### config.mk
export PLATFORM = asap7
export DESIGN_NAME = alu_issue_ctrl
export DESIGN_NICKNAME = d
export VERILOG_FILES = /design/src/rtl/alu_issue_ctrl.sv
export SDC_FILE = /design/constraint.sdc
export NUM_CORES = 1
export LEC_CHECK = 0
export ABC_AREA = 0
export BUFFER_PORTS_ARGS = -buffer_cell BUFx2_ASAP7_75t_R
export CORE_AREA = 1 1 12.8 13
export CORNER = BC
export DETAILED_ROUTE_END_ITERATION = 8
export DIE_AREA = 0 0 13.8 14
export MAX_ROUTING_LAYER = M5
export PLACE_DENSITY = 0.79
export SETUP_SLACK_MARGIN = 5.0
export SYNTH_ARGS = -nofsm -noshare
export SYNTH_HDL_FRONTEND = slang
export SYNTH_SLANG_ARGS = --single-unit
### constraint.sdc
# times in ps, capacitances in fF
create_clock -name clk_i -period 185 [get_ports clk_i]
set_clock_uncertainty 10 [all_clocks]
set_input_delay 9.25 -clock clk_i [delete_from_list [all_inputs] [get_ports clk_i]]
set_output_delay 9.25 -clock clk_i [all_outputs]
set_load 2 [all_outputs]
### src/rtl/alu_issue_ctrl.sv
// -----------------------------------------------------------------------------
// alu_issue_ctrl
//
// Purpose:
//   Two-stage issue/retire wrapper around an external combinational ALU.
//   S1 decodes ALUOp/funct into the 4-bit ALU control code and registers the
//   operands and the code. These registers drive the ALU directly. S2 captures
//   the ALU result and the illegal bit, and keeps the architectural NZCV
//   register, which is updated only by legal flag-setting ops. A condition
//   code is evaluated combinationally against the flags.
//
// Configuration macro:
//   ALU_FLAG_BYPASS_EN - when defined, the condition is evaluated on the live
//   ALU flags (NZCV_i) in the cycle a legal flag-setting op moves S1->S2, so a
//   branch resolves in the same cycle as the op that sets its flags. When
//   undefined, the condition always uses the registered flags.
//
// Ports:
//   clk_i, rst_i              clock, synchronous active-high reset
//   in_valid_i / in_ready_o   upstream handshake into S1
//   alu_op_i, funct_i         main-control ALUOp and R-type funct field
//   srcA_i, srcB_i, flag_we_i operands and flag-write enable of the op
//   srcA_o, srcB_o, ALUctrl_o S1 registers driving the ALU
//   ALUresult_i, NZCV_i       ALU outputs
//   out_valid_o / out_ready_i downstream handshake out of S2
//   result_o, illegal_o       S2 registered result and illegal marker
//   flags_o                   architectural NZCV register {N,Z,C,V}
//   cond_i, cond_true_o       condition code in, evaluated condition out
// -----------------------------------------------------------------------------
module alu_issue_ctrl #(
   parameter int DW     = 32,
   parameter int FLAG_W = 4
) (
   input  logic              clk_i,
   input  logic              rst_i,
   input  logic              in_valid_i,
   output logic              in_ready_o,
   input  logic [2:0]        alu_op_i,
   input  logic [5:0]        funct_i,
   input  logic [DW-1:0]     srcA_i,
   input  logic [DW-1:0]     srcB_i,
   input  logic              flag_we_i,
   output logic [DW-1:0]     srcA_o,
   output logic [DW-1:0]     srcB_o,
   output logic [3:0]        ALUctrl_o,
   input  logic [DW-1:0]     ALUresult_i,
   input  logic [FLAG_W-1:0] NZCV_i,
   output logic              out_valid_o,
   input  logic              out_ready_i,
   output logic [DW-1:0]     result_o,
   output logic              illegal_o,
   output logic [FLAG_W-1:0] flags_o,
   input  logic [3:0]        cond_i,
   output logic              cond_true_o
);

   // Bit positions inside the {N,Z,C,V} flag vector.
   localparam int FN = 3;
   localparam int FZ = 2;
   localparam int FC = 1;
   localparam int FV = 0;

   localparam logic [3:0] CTRL_AND  = 4'b0000;
   localparam logic [3:0] CTRL_OR   = 4'b0001;
   localparam logic [3:0] CTRL_ADD  = 4'b0010;
   localparam logic [3:0] CTRL_SUB  = 4'b0110;
   localparam logic [3:0] CTRL_SLT  = 4'b0111;
   localparam logic [3:0] CTRL_NOR  = 4'b1100;
   localparam logic [3:0] CTRL_NAND = 4'b1101;
   localparam logic [3:0] CTRL_ILL  = 4'b1111;

   // S1 state
   logic              s1_v_reg;
   logic [DW-1:0]     s1_a_reg;
   logic [DW-1:0]     s1_b_reg;
   logic [3:0]        s1_ctrl_reg;
   logic              s1_ill_reg;
   logic              s1_fwe_reg;

   // S2 state
   logic              s2_v_reg;
   logic [DW-1:0]     result_reg;
   logic              s2_ill_reg;
   logic [FLAG_W-1:0] flags_reg;

   // Decode results for the op currently offered upstream
   logic [3:0]        ctrl_next;
   logic              ill_next;

   logic              adv2;
   logic              s1_load;
   logic              s1_adv;

   // -------------------------------------------------------------------------
   // Handshake. S2 can take a new op when empty or draining this cycle; S1
   // can accept when empty or when its op moves on, so a full pipeline
   // streams one op per cycle without a bubble.
   // -------------------------------------------------------------------------
   assign adv2       = ~s2_v_reg | out_ready_i;
   assign in_ready_o = ~s1_v_reg | adv2;
   assign s1_load    = in_valid_i & in_ready_o;
   assign s1_adv     = s1_v_reg & adv2;

   // -------------------------------------------------------------------------
   // ALUOp / funct decode. Anything not listed maps to the all-ones code,
   // for which the ALU outputs zero, and is marked illegal.
   // -------------------------------------------------------------------------
   always_comb begin
      ctrl_next = CTRL_ILL;
      ill_next  = 1'b1;
      case (alu_op_i)
         3'b000: begin ctrl_next = CTRL_ADD;  ill_next = 1'b0; end
         3'b001: begin ctrl_next = CTRL_SUB;  ill_next = 1'b0; end
         3'b011: begin ctrl_next = CTRL_AND;  ill_next = 1'b0; end
         3'b100: begin ctrl_next = CTRL_OR;   ill_next = 1'b0; end
         3'b101: begin ctrl_next = CTRL_SLT;  ill_next = 1'b0; end
         3'b110: begin ctrl_next = CTRL_NAND; ill_next = 1'b0; end
         3'b010: begin
            case (funct_i)
               6'b100000: begin ctrl_next = CTRL_ADD; ill_next = 1'b0; end
               6'b100010: begin ctrl_next = CTRL_SUB; ill_next = 1'b0; end
               6'b100100: begin ctrl_next = CTRL_AND; ill_next = 1'b0; end
               6'b100101: begin ctrl_next = CTRL_OR;  ill_next = 1'b0; end
               6'b101010: begin ctrl_next = CTRL_SLT; ill_next = 1'b0; end
               6'b100111: begin ctrl_next = CTRL_NOR; ill_next = 1'b0; end
               default: begin
                  ctrl_next = CTRL_ILL;
                  ill_next  = 1'b1;
               end
            endcase
         end
         default: begin
            ctrl_next = CTRL_ILL;
            ill_next  = 1'b1;
         end
      endcase
   end

   // -------------------------------------------------------------------------
   // S1: operand/control registers. Held unchanged while stalled.
   // -------------------------------------------------------------------------
   always_ff @(posedge clk_i) begin
      if (rst_i) begin
         s1_v_reg    <= 1'b0;
         s1_a_reg    <= '0;
         s1_b_reg    <= '0;
         s1_ctrl_reg <= '0;
         s1_ill_reg  <= 1'b0;
         s1_fwe_reg  <= 1'b0;
      end else begin
         if (s1_load) begin
            s1_v_reg    <= 1'b1;
            s1_a_reg    <= srcA_i;
            s1_b_reg    <= srcB_i;
            s1_ctrl_reg <= ctrl_next;
            s1_ill_reg  <= ill_next;
            s1_fwe_reg  <= flag_we_i;
         end else if (s1_adv) begin
            s1_v_reg <= 1'b0;
         end
      end
   end

   // -------------------------------------------------------------------------
   // S2: result capture and architectural flags. Flags change only at the
   // moment a legal flag-setting op enters S2, never while S2 is stalled.
   // -------------------------------------------------------------------------
   always_ff @(posedge clk_i) begin
      if (rst_i) begin
         s2_v_reg   <= 1'b0;
         result_reg <= '0;
         s2_ill_reg <= 1'b0;
         flags_reg  <= '0;
      end else begin
         if (s1_adv) begin
            s2_v_reg   <= 1'b1;
            result_reg <= ALUresult_i;
            s2_ill_reg <= s1_ill_reg;
            if (s1_fwe_reg && !s1_ill_reg) begin
               flags_reg <= NZCV_i;
            end
         end else if (out_ready_i) begin
            s2_v_reg <= 1'b0;
         end
      end
   end

   // -------------------------------------------------------------------------
   // Condition evaluation
   // -------------------------------------------------------------------------
   logic [FLAG_W-1:0] eval_flags;

`ifdef ALU_FLAG_BYPASS_EN
   // Forward the live ALU flags exactly when they are about to be committed.
   assign eval_flags = (s1_adv && s1_fwe_reg && !s1_ill_reg) ? NZCV_i : flags_reg;
`else
   assign eval_flags = flags_reg;
`endif

   // Codes 0..11 come in complementary pairs: even code is the base
   // condition, odd code its inverse (LE is exactly ~GT, GE is ~LT).
   logic [5:0]  pair_base;
   logic [15:0] cond_vec;
   logic        n_xor_v;

   assign n_xor_v      = eval_flags[FN] ^ eval_flags[FV];
   assign pair_base[0] = eval_flags[FZ];
   assign pair_base[1] = eval_flags[FC];
   assign pair_base[2] = eval_flags[FN];
   assign pair_base[3] = eval_flags[FV];
   assign pair_base[4] = n_xor_v;
   assign pair_base[5] = ~eval_flags[FZ] & ~n_xor_v;

   generate
      for (genvar gi = 0; gi < 6; gi++) begin : g_cond_pair
         assign cond_vec[2*gi]   = pair_base[gi];
         assign cond_vec[2*gi+1] = ~pair_base[gi];
      end
   endgenerate

   // 1100, 1101, 1111 never true; 1110 (AL) always true.
   assign cond_vec[15:12] = 4'b0100;

   assign cond_true_o = cond_vec[cond_i];

   // -------------------------------------------------------------------------
   // Outputs
   // -------------------------------------------------------------------------
   assign srcA_o      = s1_a_reg;
   assign srcB_o      = s1_b_reg;
   assign ALUctrl_o   = s1_ctrl_reg;
   assign out_valid_o = s2_v_reg;
   assign result_o    = result_reg;
   assign illegal_o   = s2_ill_reg;
   assign flags_o     = flags_reg;

endmodule

# ---- Yosys cells after proc, flatten, opt, wreduce, memory -nomap -nowiden
# Index checks and enable logic that the tools add are counted.
dict set report word_totals {
  ff_bits 109
  inputBits 118
}
dict set report op_classes {
  magnitude_cmp 1
  n_eq_ne 12
  n_mux 10
  bitwise_logic 14
  reduce_logical 8
}
# operator n
set ops {}
lappend ops {{6-bit equality test, second input constant} 6}
lappend ops {{4-bit case mux with 7 select lines} 1}
lappend ops {{4-bit case mux with 6 select lines} 1}
lappend ops {{6-bit OR reduction} 2}
lappend ops {{3-bit equality test, second input constant} 3}
lappend ops {{1-bit inverter} 8}
lappend ops {{3-bit by 2-bit equality test with 1-bit output, second input constant} 2}
lappend ops {{1-bit two-way mux} 6}
lappend ops {{4-bit by 5-bit less-than comparator with 1-bit output, second input constant} 1}
lappend ops {{1-bit binary-select mux with 4-bit select} 1}
lappend ops {{2-bit nonzero test} 2}
lappend ops {{1-bit AND} 3}
lappend ops {{3-bit by 1-bit equality test with 1-bit output, second input constant} 1}
lappend ops {{3-bit logical NOT} 1}
lappend ops {{1-bit bitwise OR} 2}
lappend ops {{1-bit case mux with 2 select lines} 1}
lappend ops {{2-bit AND reduction} 1}
lappend ops {{1-bit logical AND} 1}
lappend ops {{1-bit logical NOT} 1}
lappend ops {{1-bit XOR} 1}

# ---- Depth between registers and ports, before layout
dict set report logic_depth {
  word_depth 6
  ltp_mapped 6
  mapped_depth_nobuf 5
}

# ---- Worst setup path before layout
# Ideal clock, no wire load.
dict set report synth_path {
  path_kind {register -> register}
  from {reg s2_v_reg (netlist: out_valid_o)}
  to {reg result_reg[14] (netlist: result_o[14])}
  arrival_ps 147.1
  required_time_ps 159.8
  path_slack_ps 12.7
  stages_incl_launch_ff 7
  path_buffers 2
  synth_period_minus_slack_ps 172.3
  path_cell_list {DFFHQNx1 -> NOR2x1 -> OR2x2 -> BUFx3 -> BUFx3 -> NAND2x1 -> OA211x2}
}
dict set report synth_via {
  elab_chain_cells 3
}
# element line_no
set synth_rtl {}
lappend synth_rtl {{start: declaration} 81} ;# logic s2_v_reg;
lappend synth_rtl {{start signal: assignment} 170} ;# s2_v_reg <= 1'b0;
lappend synth_rtl {{start signal: assignment} 176} ;# s2_v_reg <= 1'b1;
lappend synth_rtl {{start signal: assignment} 183} ;# s2_v_reg <= 1'b0;
lappend synth_rtl {{1-bit inverter} 99} ;# assign adv2 = ~s2_v_reg | out_ready_i;
lappend synth_rtl {{1-bit bitwise OR} 99}
lappend synth_rtl {{1-bit AND} 102} ;# assign s1_adv = s1_v_reg & adv2;
lappend synth_rtl {{end signal: assignment} 177} ;# result_reg <= ALUresult_i;
lappend synth_rtl {{end: declaration} 82} ;# logic [DW-1:0] result_reg;
# No other way between the ends.
# A chain may end at the register's enable or synchronous reset.

# ---- Worst setup path in the final report
dict set report layout_path {
  from {reg flags_reg[3] (netlist: flags_o[3])}
  to {out cond_true_o}
}
dict set report layout_via {
  elab_chain_cells 6
  word_cells_on_any_way 7
}
# element line_no
set layout_rtl {}
lappend layout_rtl {{start: declaration} 84} ;# logic [FLAG_W-1:0] flags_reg;
lappend layout_rtl {{start signal: assignment} 180} ;# flags_reg <= NZCV_i;
lappend layout_rtl {{1-bit XOR} 206} ;# assign n_xor_v = eval_flags[FN] ^ eval_flags[FV];
lappend layout_rtl {{1-bit inverter} {212, 217}}
lappend layout_rtl {{1-bit AND} 212} ;# assign pair_base[5] = ~eval_flags[FZ] & ~n_xor_v;
lappend layout_rtl {{1-bit inverter} 217} ;# assign cond_vec[2*gi+1] = ~pair_base[gi];
lappend layout_rtl {{1-bit binary-select mux with 4-bit select *} 224} ;# assign cond_true_o = cond_vec[cond_i];
lappend layout_rtl {{1-bit two-way mux (not written as such) *} 224}
lappend layout_rtl {{end: declaration} 54} ;# output logic cond_true_o
# Mark *: on every way between the ends. The rest lies on a longest branch, timed or not. The select of a mux whose other input is x is not followed.

==> results_dict.tcl <==
set metrics [dict create \
    rows 44 \
    design_area_sq_um 111 \
    drive_gt1_frac 0.665 \
    synthCells 524 \
    worstPathArrival_ps 211 \
    grt_pass1_vias 6234 \
    postRouteAntennaNets 0 \
    path_max_fanout 3 \
    crit_slowest_cell "DFFHQNx1" \
    routed-via-count 7371 \
    avgSynthCellArea_sq_um 0.127 \
    violations "setup timing" \
    synth_cell_types 25 \
    vias_per_cell 6.34 \
    maxCapViolations 0 \
    min_path_type "input pin to register" \
    routedWlPerCell_um 1.95 \
    ios 226 \
    timing.final.ws_setup_ps -44.9 \
    placed_cell_area_sq_um 84.7 \
    critical_path.max_stage_delay_ps 48 \
    cts_sinks 109 \
    final-setup-viol-count 1 \
    grt_pass1_wl_um 2880 \
    port_buffers 225 \
    slew_headroom 0.805 \
    yosys_warnings 1 \
    fin_crit_ps 230 \
    outcome "finished with violations" \
    end_kind "output pin" \
    yosysMostFrequentCell "INVx1" \
    whs_ps 2.64 \
    hold_viol_final 0 \
    fmax_mhz 4350 \
    gp_congestion 0.650 \
    die_y_um 14 \
    insertion_delay_ps 49 \
    hpwl_um 1200 \
    worst_slew_pin_slew_ps 62.4 \
    path_clk_slew_ps 21 \
    power_leakage_nw 66.0 \
    syn_area_sq_um 66.7 \
    cp-start-kind "register" \
    nNetsFinal 1188 \
    grt_setup_unrepaired "true" \
    die_area_sq_um 193 \
    synthToLayoutAreaGrowth_pct 66.4 \
    slew_violations 0 \
    synth_flop_cell "DFFHQNx1" \
    drtPass1Iterations 4 \
    grt_max_degree 40 \
    drt-initial-drc-count 145 \
    min_period_over_period 1.24 \
    post-route-util 0.793 \
    htreeDepth 3 \
    synth.top_cell.area_share 0.477 \
    synthTopCellsByArea "DFFHQNx1, OA211x2, AO21x1, INVx1, NAND2x1" \
    ys_async_sr_fraction 0 \
    die_w_um 13.8 \
    cts_buffers 9 \
    cts_root_buf "BUFx4" \
    dp_slack_ps 3.16 \
    worst-setup-path-type "register to output pin" \
    clock_path_buffers 2 \
    ir_drop_uv 5720 \
    yosysTopAreaCell "DFFHQNx1" \
    antenna_cells 0 \
    yosys_register_bits 109 \
    powerDensity_nw_per_um2 18700 \
    crit_chain "XNOR2x2, AND3x1, OR3x1, OA211x2, NOR2x1, BUFx3" \
    grt.total_usage 0.148 \
    cts_tree "done" \
    routed_wl_um 2270 \
    core_area_sq_um 140 \
    drc 0 \
    cp.required_ps 166 \
    ys_seq_area_frac 0.477 \
    synth_common_cells "INVx1, DFFHQNx1, OA211x2" \
    grt_overflow 0 \
    synth_fp_nets 642 \
    initial_utilization 0.477 \
]
[through the flow]
| stage | TNS, ps | total power, mW | std cells |
|---|---|---|---|
| finish | -44.9 | 2.07 | 1163 |
| global route | -52.6 | 2.12 | 1163 |
| CTS | -45.3 | 1.98 | 1006 |
| detailed placement | 0 | 1.44 | 815 |
| global placement | 0 | 1.43 | 815 |
| floorplan | 0 | 1.28 | 524 |
[report_power, final]
part | internal (mW) | switching [mW]
Clock | 0.207 | 0.285
Combinational | 0.351 | 0.248
Sequential | 0.954 | 0.0300
[cell usage in the layout, fill, tap and decap left out, drive strengths merged, types with 4 or more instances in the layout]
| master | Yosys | layout |
|---|---|---|
| OR3 | 5 | 5 |
| OA21 | 6 | 6 |
| AND3 | 4 | 4 |
| BUF | 40 | 590 |
| AO21 | 66 | 66 |
| DFFHQN | 109 | 109 |
| OA211 | 109 | 109 |
| INV | 119 | 119 |
| NAND2 | 45 | 46 |
[layer usage]
metal	GRT usage	up-vias	routed length [um]	part of all wire
M1	-	2833	-	-
M2	0.240	3754	701	0.31
M3	0.222	633	1160	0.51
M4	0.0457	151	264	0.12
M5	0.0480	0	140	0.062
M6	-	0	0	0
M7	-	-	0	0
[final timing paths]
check,depth (start not counted),to,slack [ps],from
min,5,ALUctrl_o[0]$_SDFFE_PP0P_,3,alu_op_i[0]
min reg2reg,2,ALUctrl_o[3]$_SDFFE_PP0P_,39,ALUctrl_o[3]$_SDFFE_PP0P_
max,6,cond_true_o,-45,flags_o[3]$_SDFFE_PP0P_
max reg2reg,6,srcB_o[20]$_SDFFE_PP0P_,7,out_valid_o$_SDFFE_PP0P_
[cell families (layout without fill, tap and decap cells)]
family | after synthesis | after routing | share of synthesized area
AOI/OAI and AO/OA | 191 | 191 | 0.306
xor gates and xnor gates | 2 | 2 | 0.00481
buffers and inverters | 159 | 709 | 0.129
DFF | 109 | 109 | 0.477
and+or+nand+nor | 63 | 64 | 0.0842
[worst max-delay path, delay by kind of cell, from the launching register on]
family	cells	cell delay (ps)
simple gates	3	45
buf+inv	1	15
flops	1	48
xor+xnor	1	30
compound gates	1	23
[final cells by class]
| type | instances | area [sq um] |
|---|---|---|
| Clock buffer | 16 | 1.68 |
| Fill cell | 542 | 28.9 |
| Inverter | 119 | 5.22 |
| Multi-Input combinational cell | 257 | 26.5 |
| Sequential cell | 109 | 31.8 |
| Tap cell | 88 | 2.57 |
| Timing Repair Buffer | 574 | 43.2 |
[timing repair]
action,in CTS,in global routing
pin swaps,2,4
endpoints found under the setup margin,2,25
setup buffers,6,1
hold endpoints to repair,109,106
gates resized for setup,3,3
hold buffers,169,155
gates cloned,0,1
Note: power is estimated with default switching activity, not from simulation.
